$ cat config.mk
export PLATFORM = asap7
export DESIGN_NAME = axi_lite_slave_regs_flat
export DESIGN_NICKNAME = d
export VERILOG_FILES = /design/src/rtl/axi_lite_pkg.sv /design/src/rtl/axi_lite_slave_regs_if.sv /design/src/rtl/axi_lite_regfile.sv /design/src/rtl/axi_lite_slave_regs.sv /design/src/flat_wrapper.sv
export SDC_FILE = /design/constraint.sdc
export NUM_CORES = 1
export LEC_CHECK = 0
export BUFFER_PORTS_ARGS = -buffer_cell BUFx2_ASAP7_75t_R
export CAP_MARGIN = 15
export CORE_MARGIN = 2
export CORE_UTILIZATION = 35
export CORNER = WC
export DETAILED_ROUTE_END_ITERATION = 6
export MAX_ROUTING_LAYER = M5
export PLACE_DENSITY = 0.64
export SLEW_MARGIN = 20
export SYNTH_ARGS = -nofsm -noshare
export SYNTH_HDL_FRONTEND = slang
export SYNTH_HIERARCHICAL = 1
export SYNTH_MINIMUM_KEEP_SIZE = 0
export SYNTH_SLANG_ARGS = --single-unit
$ cat constraint.sdc
# times in ps, capacitances in fF
create_clock -name ACLK -period 620 [get_ports ACLK]
set_input_delay 62 -clock ACLK [delete_from_list [all_inputs] [get_ports ACLK]]
set_output_delay 62 -clock ACLK [all_outputs]
set_load 2 [all_outputs]
$ cat src/rtl/axi_lite_pkg.sv
// rtl/axi_lite_pkg.sv - shared AXI4-Lite constants and FSM state types
//
// Purpose: response codes, bus widths and the write/read channel FSM state
// encodings used by the register responder and its sub-modules.
// Ports: none (package).
package axi_lite_pkg;

    localparam int DATA_W = 32;
    localparam int STRB_W = DATA_W / 8;

    localparam logic [1:0] RESP_OKAY   = 2'b00;
    localparam logic [1:0] RESP_SLVERR = 2'b10;

    typedef enum logic {
        W_IDLE = 1'b0,
        W_RESP = 1'b1
    } wr_state_e;

    typedef enum logic {
        R_IDLE = 1'b0,
        R_DATA = 1'b1
    } rd_state_e;

endpackage

$ cat src/rtl/axi_lite_slave_regs_if.sv
// rtl/axi_lite_slave_regs_if.sv - AXI4-Lite AW/W/B/AR/R channel bundle
//
// Purpose: groups the five AXI4-Lite channels into one port.
// Modports:
//   master - drives AW/W/AR payload+VALID and BREADY/RREADY
//   slave  - drives AWREADY/WREADY/ARREADY and the B/R responses
interface axi_lite_slave_regs_if #(
    parameter int ADDR_W = 8
) ();
    import axi_lite_pkg::*;

    logic [ADDR_W-1:0] AWADDR;
    logic              AWVALID;
    logic              AWREADY;
    logic [DATA_W-1:0] WDATA;
    logic [STRB_W-1:0] WSTRB;
    logic              WVALID;
    logic              WREADY;
    logic [1:0]        BRESP;
    logic              BVALID;
    logic              BREADY;
    logic [ADDR_W-1:0] ARADDR;
    logic              ARVALID;
    logic              ARREADY;
    logic [DATA_W-1:0] RDATA;
    logic [1:0]        RRESP;
    logic              RVALID;
    logic              RREADY;

    modport master (
        output AWADDR, AWVALID, WDATA, WSTRB, WVALID, BREADY,
        output ARADDR, ARVALID, RREADY,
        input  AWREADY, WREADY, BRESP, BVALID,
        input  ARREADY, RDATA, RRESP, RVALID
    );

    modport slave (
        input  AWADDR, AWVALID, WDATA, WSTRB, WVALID, BREADY,
        input  ARADDR, ARVALID, RREADY,
        output AWREADY, WREADY, BRESP, BVALID,
        output ARREADY, RDATA, RRESP, RVALID
    );

endinterface

$ cat src/rtl/axi_lite_regfile.sv
// rtl/axi_lite_regfile.sv - NUM_REGS x 32-bit register bank with byte strobes
//
// Purpose: storage for the AXI4-Lite responder.
// Ports:
//   clk_i, rst_ni  - clock, asynchronous active-low reset (clears all regs)
//   we_i           - commit write this edge (caller has already range-checked)
//   widx_i         - register index to write
//   wdata_i/wstrb_i- write data and byte-lane enables
//   ridx_i         - combinational read index
//   rdata_o        - contents of register ridx_i (0 if no such register)
//   regs_flat_o    - all registers, reg i at [32i+31:32i]
module axi_lite_regfile
    import axi_lite_pkg::*;
#(
    parameter int NUM_REGS = 16,
    parameter int IDX_W    = 6
) (
    input  logic                       clk_i,
    input  logic                       rst_ni,
    input  logic                       we_i,
    input  logic [IDX_W-1:0]           widx_i,
    input  logic [DATA_W-1:0]          wdata_i,
    input  logic [STRB_W-1:0]          wstrb_i,
    input  logic [IDX_W-1:0]           ridx_i,
    output logic [DATA_W-1:0]          rdata_o,
    output logic [DATA_W*NUM_REGS-1:0] regs_flat_o
);

    // Read mux built as an OR chain so every select uses a constant index.
    logic [DATA_W-1:0] rd_chain [NUM_REGS+1];
    assign rd_chain[0] = '0;

    for (genvar g = 0; g < NUM_REGS; g++) begin : g_reg
        logic [DATA_W-1:0] reg_q;
        logic              hit_w;

        assign hit_w = we_i && (widx_i == IDX_W'(g));

        for (genvar b = 0; b < STRB_W; b++) begin : g_lane
            always_ff @(posedge clk_i or negedge rst_ni) begin
                if (!rst_ni) begin
                    reg_q[8*b +: 8] <= '0;
                end else if (hit_w && wstrb_i[b]) begin
                    reg_q[8*b +: 8] <= wdata_i[8*b +: 8];
                end
            end
        end

        assign rd_chain[g+1] = rd_chain[g] | ((ridx_i == IDX_W'(g)) ? reg_q : '0);
        assign regs_flat_o[DATA_W*g +: DATA_W] = reg_q;
    end

    assign rdata_o = rd_chain[NUM_REGS];

endmodule

$ cat src/rtl/axi_lite_slave_regs.sv
// rtl/axi_lite_slave_regs.sv - AXI4-Lite register responder, write and read FSMs
//
// Purpose: answers AXI4-Lite transactions against a bank of NUM_REGS 32-bit
// registers; one outstanding write and one outstanding read, independent.
// Ports:
//   ACLK, ARESETN - clock, asynchronous active-low reset
//   bus           - AXI4-Lite channels (slave modport)
//   regs_flat     - register contents, reg i at [32i+31:32i]
module axi_lite_slave_regs
    import axi_lite_pkg::*;
#(
    parameter int ADDR_W   = 8,
    parameter int NUM_REGS = 16
) (
    input  logic                       ACLK,
    input  logic                       ARESETN,
    axi_lite_slave_regs_if.slave       bus,
    output logic [DATA_W*NUM_REGS-1:0] regs_flat
);

    localparam int IDX_W = ADDR_W - 2;
    localparam logic [IDX_W:0] NUM_REGS_L = (IDX_W+1)'(NUM_REGS);

    // ---------------- write channel ----------------
    wr_state_e         wr_state_q;
    logic              awready_q, wready_q, bvalid_q;
    logic [1:0]        bresp_q;
    logic              aw_done_q, w_done_q;
    logic [ADDR_W-1:0] awaddr_q;
    logic [DATA_W-1:0] wdata_q;
    logic [STRB_W-1:0] wstrb_q;

    logic              aw_hs, w_hs, wr_fire, wr_ok;
    logic [ADDR_W-1:0] wr_addr;
    logic [DATA_W-1:0] wr_data;
    logic [STRB_W-1:0] wr_strb;
    logic [IDX_W-1:0]  wr_idx;

    assign aw_hs = bus.AWVALID && awready_q;
    assign w_hs  = bus.WVALID && wready_q;

    // A channel captured on an earlier edge comes from its holding register,
    // one arriving this edge comes straight off the bus.
    assign wr_addr = aw_done_q ? awaddr_q : bus.AWADDR;
    assign wr_data = w_done_q  ? wdata_q  : bus.WDATA;
    assign wr_strb = w_done_q  ? wstrb_q  : bus.WSTRB;
    assign wr_idx  = wr_addr[ADDR_W-1:2];
    assign wr_ok   = {1'b0, wr_idx} < NUM_REGS_L;
    assign wr_fire = (wr_state_q == W_IDLE) && (aw_done_q || aw_hs) && (w_done_q || w_hs);

    always_ff @(posedge ACLK or negedge ARESETN) begin
        if (!ARESETN) begin
            wr_state_q <= W_IDLE;
            awready_q  <= 1'b0;
            wready_q   <= 1'b0;
            bvalid_q   <= 1'b0;
            bresp_q    <= RESP_OKAY;
            aw_done_q  <= 1'b0;
            w_done_q   <= 1'b0;
            awaddr_q   <= '0;
            wdata_q    <= '0;
            wstrb_q    <= '0;
        end else begin
            case (wr_state_q)
                W_IDLE: begin
                    if (wr_fire) begin
                        bvalid_q   <= 1'b1;
                        bresp_q    <= wr_ok ? RESP_OKAY : RESP_SLVERR;
                        awready_q  <= 1'b0;
                        wready_q   <= 1'b0;
                        wr_state_q <= W_RESP;
                    end else begin
                        if (aw_hs) begin
                            aw_done_q <= 1'b1;
                            awaddr_q  <= bus.AWADDR;
                        end
                        if (w_hs) begin
                            w_done_q <= 1'b1;
                            wdata_q  <= bus.WDATA;
                            wstrb_q  <= bus.WSTRB;
                        end
                        // Also raises the READYs on the first edge out of reset.
                        awready_q <= !(aw_done_q || aw_hs);
                        wready_q  <= !(w_done_q || w_hs);
                    end
                end
                W_RESP: begin
                    if (bus.BREADY) begin
                        bvalid_q   <= 1'b0;
                        aw_done_q  <= 1'b0;
                        w_done_q   <= 1'b0;
                        awready_q  <= 1'b1;
                        wready_q   <= 1'b1;
                        wr_state_q <= W_IDLE;
                    end
                end
                default: wr_state_q <= W_IDLE;
            endcase
        end
    end

    assign bus.AWREADY = awready_q;
    assign bus.WREADY  = wready_q;
    assign bus.BVALID  = bvalid_q;
    assign bus.BRESP   = bresp_q;

    // ---------------- read channel ----------------
    rd_state_e         rd_state_q;
    logic              arready_q, rvalid_q;
    logic [1:0]        rresp_q;
    logic [DATA_W-1:0] rdata_q;

    logic [IDX_W-1:0]  rd_idx;
    logic              rd_ok;
    logic [DATA_W-1:0] rf_rdata;

    assign rd_idx = bus.ARADDR[ADDR_W-1:2];
    assign rd_ok  = {1'b0, rd_idx} < NUM_REGS_L;

    always_ff @(posedge ACLK or negedge ARESETN) begin
        if (!ARESETN) begin
            rd_state_q <= R_IDLE;
            arready_q  <= 1'b0;
            rvalid_q   <= 1'b0;
            rresp_q    <= RESP_OKAY;
            rdata_q    <= '0;
        end else begin
            case (rd_state_q)
                R_IDLE: begin
                    if (bus.ARVALID && arready_q) begin
                        // Register contents before any write committing this edge.
                        rdata_q    <= rd_ok ? rf_rdata : '0;
                        rresp_q    <= rd_ok ? RESP_OKAY : RESP_SLVERR;
                        rvalid_q   <= 1'b1;
                        arready_q  <= 1'b0;
                        rd_state_q <= R_DATA;
                    end else begin
                        arready_q <= 1'b1;
                    end
                end
                R_DATA: begin
                    if (bus.RREADY) begin
                        rvalid_q   <= 1'b0;
                        arready_q  <= 1'b1;
                        rd_state_q <= R_IDLE;
                    end
                end
                default: rd_state_q <= R_IDLE;
            endcase
        end
    end

    assign bus.ARREADY = arready_q;
    assign bus.RVALID  = rvalid_q;
    assign bus.RRESP   = rresp_q;
    assign bus.RDATA   = rdata_q;

    // Address bits [1:0] select a byte within a word and do not affect decode.
    logic unused_addr_lsbs;
    assign unused_addr_lsbs = ^{wr_addr[1:0], bus.ARADDR[1:0]};

    axi_lite_regfile #(
        .NUM_REGS (NUM_REGS),
        .IDX_W    (IDX_W)
    ) u_regfile (
        .clk_i       (ACLK),
        .rst_ni      (ARESETN),
        .we_i        (wr_fire && wr_ok),
        .widx_i      (wr_idx),
        .wdata_i     (wr_data),
        .wstrb_i     (wr_strb),
        .ridx_i      (rd_idx),
        .rdata_o     (rf_rdata),
        .regs_flat_o (regs_flat)
    );

endmodule

$ cat src/flat_wrapper.sv
// flat-port wrapper written by rule: the top's interface ports become plain ports
module axi_lite_slave_regs_flat import axi_lite_pkg::*;
#(
    parameter int ADDR_W   = 8,
    parameter int NUM_REGS = 16
)
  (ACLK, ARESETN, regs_flat, bus_AWADDR, bus_AWVALID, bus_WDATA, bus_WSTRB, bus_WVALID, bus_BREADY, bus_ARADDR, bus_ARVALID, bus_RREADY, bus_AWREADY, bus_WREADY, bus_BRESP, bus_BVALID, bus_ARREADY, bus_RDATA, bus_RRESP, bus_RVALID);
  axi_lite_slave_regs_if #(.ADDR_W(ADDR_W)) bus_i ();
  input  logic ACLK;
  input  logic ARESETN;
  output logic [DATA_W*NUM_REGS-1:0] regs_flat;
  input wire logic [$bits(bus_i.AWADDR)-1:0] bus_AWADDR;
  input wire logic [$bits(bus_i.AWVALID)-1:0] bus_AWVALID;
  input wire logic [$bits(bus_i.WDATA)-1:0] bus_WDATA;
  input wire logic [$bits(bus_i.WSTRB)-1:0] bus_WSTRB;
  input wire logic [$bits(bus_i.WVALID)-1:0] bus_WVALID;
  input wire logic [$bits(bus_i.BREADY)-1:0] bus_BREADY;
  input wire logic [$bits(bus_i.ARADDR)-1:0] bus_ARADDR;
  input wire logic [$bits(bus_i.ARVALID)-1:0] bus_ARVALID;
  input wire logic [$bits(bus_i.RREADY)-1:0] bus_RREADY;
  output wire logic [$bits(bus_i.AWREADY)-1:0] bus_AWREADY;
  output wire logic [$bits(bus_i.WREADY)-1:0] bus_WREADY;
  output wire logic [$bits(bus_i.BRESP)-1:0] bus_BRESP;
  output wire logic [$bits(bus_i.BVALID)-1:0] bus_BVALID;
  output wire logic [$bits(bus_i.ARREADY)-1:0] bus_ARREADY;
  output wire logic [$bits(bus_i.RDATA)-1:0] bus_RDATA;
  output wire logic [$bits(bus_i.RRESP)-1:0] bus_RRESP;
  output wire logic [$bits(bus_i.RVALID)-1:0] bus_RVALID;
  assign bus_i.AWADDR = bus_AWADDR;
  assign bus_i.AWVALID = bus_AWVALID;
  assign bus_i.WDATA = bus_WDATA;
  assign bus_i.WSTRB = bus_WSTRB;
  assign bus_i.WVALID = bus_WVALID;
  assign bus_i.BREADY = bus_BREADY;
  assign bus_i.ARADDR = bus_ARADDR;
  assign bus_i.ARVALID = bus_ARVALID;
  assign bus_i.RREADY = bus_RREADY;
  assign bus_AWREADY = bus_i.AWREADY;
  assign bus_WREADY = bus_i.WREADY;
  assign bus_BRESP = bus_i.BRESP;
  assign bus_BVALID = bus_i.BVALID;
  assign bus_ARREADY = bus_i.ARREADY;
  assign bus_RDATA = bus_i.RDATA;
  assign bus_RRESP = bus_i.RRESP;
  assign bus_RVALID = bus_i.RVALID;
  axi_lite_slave_regs #(.ADDR_W(ADDR_W), .NUM_REGS(NUM_REGS)) u_core (.ACLK(ACLK), .ARESETN(ARESETN), .bus(bus_i), .regs_flat(regs_flat));
endmodule
==> summary.txt <==
Floorplan
  – Core area: 1257 um^2
  – Initial core utilization: 35.36%
  – Die Area: 1571 um^2
  – Chip Width: 39.63 um
  – Core Rows: 131
  – Die height: 39.63 um
  – Ports: 612

Placed design
  – HPWL after detailed placement: 12200 um
  – DP Cell Count: 4530
  – Port-buffer cells: 605
  – GP Congestion: 0.6508

Run status
  – Status: finished clean

Synth
  – Synth top area share: 50.92%
  – Yosys warnings: 34
  – Post-synth cell types: 40
  – Biggest area consumer among synthesized cells: DFFASRHQNx1
  – Count leader, synth: DFFASRHQNx1
  – Post-synthesis async set-or-reset flop share: 100.0%
  – #FFs+latches synth: 597
  – Top_reg_cell synth: DFFASRHQNx1
  – Post-synth top cells: DFFASRHQNx1 (597), AO21x1 (596), INVx1 (563), AND3x1 (306), NOR2x1 (264)
  – Syn Area/Cell: 0.1429 um^2
  – Mapped Cells: 3111
  – Top cells by area, synth: DFFASRHQNx1 (51%), AO21x1 (12%), OA22x2 (7.4%), AND3x1 (6.0%), INVx1 (5.5%)
  – Post-synthesis sequential area ratio: 50.92%
  – Mapped Area: 444.4 um^2

Worst setup path
  – Reg2reg start: u_core/aw_done_q
  – Critical-path maximum fanout: 18
  – Reg2reg setup slack: 22 ps
  – CP Buf/Inv Count: 3
  – CP max-delay cell: DFFASRHQNx1
  – Crit Reg-Reg Endpoint: u_core/u_regfile/regs_flat_o[381]
  – Largest stage delay on the critical path: 86 ps
  – Reg2Reg Depth: 9
  – CP Cell Sequence: BUFx3 > BUFx2 > OAI21x1 > AND5x2 > AND3x1 > AND3x1 > BUFx3 > NAND2x1 > AO21x1
  – CP arrival: 722 ps
  – Required @ worst endpoint: 744 ps
  – Crit end category: flop
  – Setup CP Type: reg -> reg
  – CP Launch Type: flop
  – CP top delay family: simple AND/OR/NAND/NOR gates

Hold path
  – Hold path depth: 4
  – Hold WC Path Type: in -> reg
  – Hold Path End: u_core/wdata_q[2]
  – Hold Startpoint: bus_WDATA[2]

Routing
  – DR WL/cell: 3.465 um
  – Routed M2 length: 5690 um
  – Vias per inst: 7.727
  – WL M4: 2274 um
  – Drt first-iter violations: 981
  – Final wirelength: 16360 um
  – 1st-pass router iterations: 4
  – DR WL M3: 7726 um
  – DRT antenna net count: 0
  – Drt drc: 0
  – Vias: 36500

Final layout
  – # diodes: 0
  – Share of layout cells above drive strength 1: 29.26%
  – Non-Filler Instances: 4723
  – Utilization after layout: 43.13%
  – Final net count: 4426
  – Fill cells: 6355
  – Layout area overhead: 21.97%

Global route
  – First-pass GRT wire length: 22310 um
  – Vias in the first global route: 30930
  – Total gr overflow: 0
  – Largest net degree at the start of global routing: 82
  – Tot GR Track Use: 15.59%

Clocking
  – CTS Root Cell: BUFx8
  – Clock-pin transition on the worst setup and hold timing paths: 24 ps
  – CTS sink count: 597
  – Num CTS Buffers: 38
  – TritonCTS clock tree: done
  – Htree depth: 2
  – Worst skew pair latency: 141 ps
  – CTS max path bufs: 3

STA
  – Slew Viols, Final: 0
  – Post-Route Setup TNS: 0 ps
  – Final Hold Vio Count: 0
  – Max_slew headroom: 22.55%
  – RSZ-0062 raised after global routing: false
  – Worst clock skew: 14.49 ps
  – Final setup fails: 0
  – Worst-Margin Slew: 247.8 ps
  – Final period util: 96.46%
  – Min Clock Period, post-route: 598.1 ps
  – Fmax: 1672 MHz

Power
  – Maximum VDD drop: 2.348 mV
  – PD cells: 5624 nW/um^2
  – Leak: 6311 nW

Run
  – Max_cap viols: 0
[final cells by class]
cell class                      count  area (um^2)  share of cell area (%)
Tap cell                          328        9.564                   1.764
Tie cell                          599        26.20                   4.834
Clock buffer                       59        15.10                   2.787
Multi-Input combinational cell   1713        173.7                   32.05
Sequential cell                   597        226.3                   41.75
Inverter                          567        24.87                   4.589
Clock inverter                      9        1.575                  0.2905
Timing Repair Buffer              851        64.72                   11.94
[metal layers]
| metal | up-vias | GRT usage [%] | part of all wire, % |
|---|---|---|---|
| M1 | 12200 | - | - |
| M2 | 20480 | 27.47 | 35 |
| M3 | 3279 | 24.07 | 47 |
| M4 | 536 | 4.398 | 14 |
| M5 | 0 | 2.642 | 4.1 |
| M6 | 0 | - | 0 |
| M7 | - | - | 0 |
[through the flow]
step	area, um^2	setup slack (ps)	hold WS, ps	power, W
floorplan	470.5	57.82	33.75	0.001917
global placement	515.7	14.71	86.13	0.002264
detailed placement	516.1	3.972	86.01	0.002275
finish	542.1	21.92	11.41	0.003048
global route	542.1	4.230	0.1311	0.003147
CTS	541.9	27.08	0.1545	0.003049
[logic make-up (layout without fill, tap and decap cells)]
group	count (synthesis)	count (layout)	synth area share (%)
other cells	3	599	0.02953
compound gates	941	941	22.65
buf+inv	798	1486	9.987
simple gates	772	772	16.41
flops	597	597	50.92
[report_power, final]
group	internal (W)	switching [W]
logic	0.000444	0.000712
clock network	0.000404	0.000341
registers	0.000977	0.000164
total	0.00183	0.00122
[registers in the layout (all words and copies together), names as in the netlist, 4 cells and up]
register and cells:
u_core/wdata_q 32, u_core/u_regfile/regs_flat_o 512, u_core/bus.RDATA 32, u_core/awaddr_q 6, u_core/wstrb_q 4
[worst reg2reg max path, delay by kind of cell (launching register included)]
family	cells	stage delay, ps
simple gates	4	280
flops	1	86
buf+inv	3	145
compound gates	2	72
[cell usage in the layout (no fill, tap or decap), types with 30 or more instances in the layout]
master / count
OAI22x1: 30
DFFASRHQNx1: 597
BUFx16f: 36
BUFx3: 30
OA22x2: 226
AO21x1: 592
AND4x1: 30
INVx1: 563
NAND2x1: 47
BUFx2: 795
AND3x1: 306
AOI21x1: 44
TIEHIx1: 597
NOR2x1: 264
[worst max-delay path by stage]
| stage | from | endpoint | slack, ps | depth (start not counted) |
|---|---|---|---|---|
| 5_1_grt | u_core/aw_done_q | u_core/u_regfile/regs_flat_o[25] | 4 | 9 |
| 2_1_floorplan | u_core/aw_done_q | u_core/u_regfile/regs_flat_o[231] | 58 | 9 |
| 3_3_place_gp | u_core/aw_done_q | u_core/u_regfile/regs_flat_o[24] | 15 | 8 |
| 6_report | u_core/aw_done_q | u_core/u_regfile/regs_flat_o[381] | 22 | 9 |
| 3_5_place_dp | u_core/aw_done_q | u_core/u_regfile/regs_flat_o[24] | 4 | 8 |
| 4_1_cts | u_core/aw_done_q | u_core/u_regfile/regs_flat_o[24] | 27 | 9 |
[timing repair]
action,4_1_cts,5_1_grt
setup endpoints to repair,18,4
gates cloned,0,0
setup buffers,2,0
hold buffers,122,1
hold endpoints to repair,95,1
Note: power is estimated with default switching activity, not from simulation.
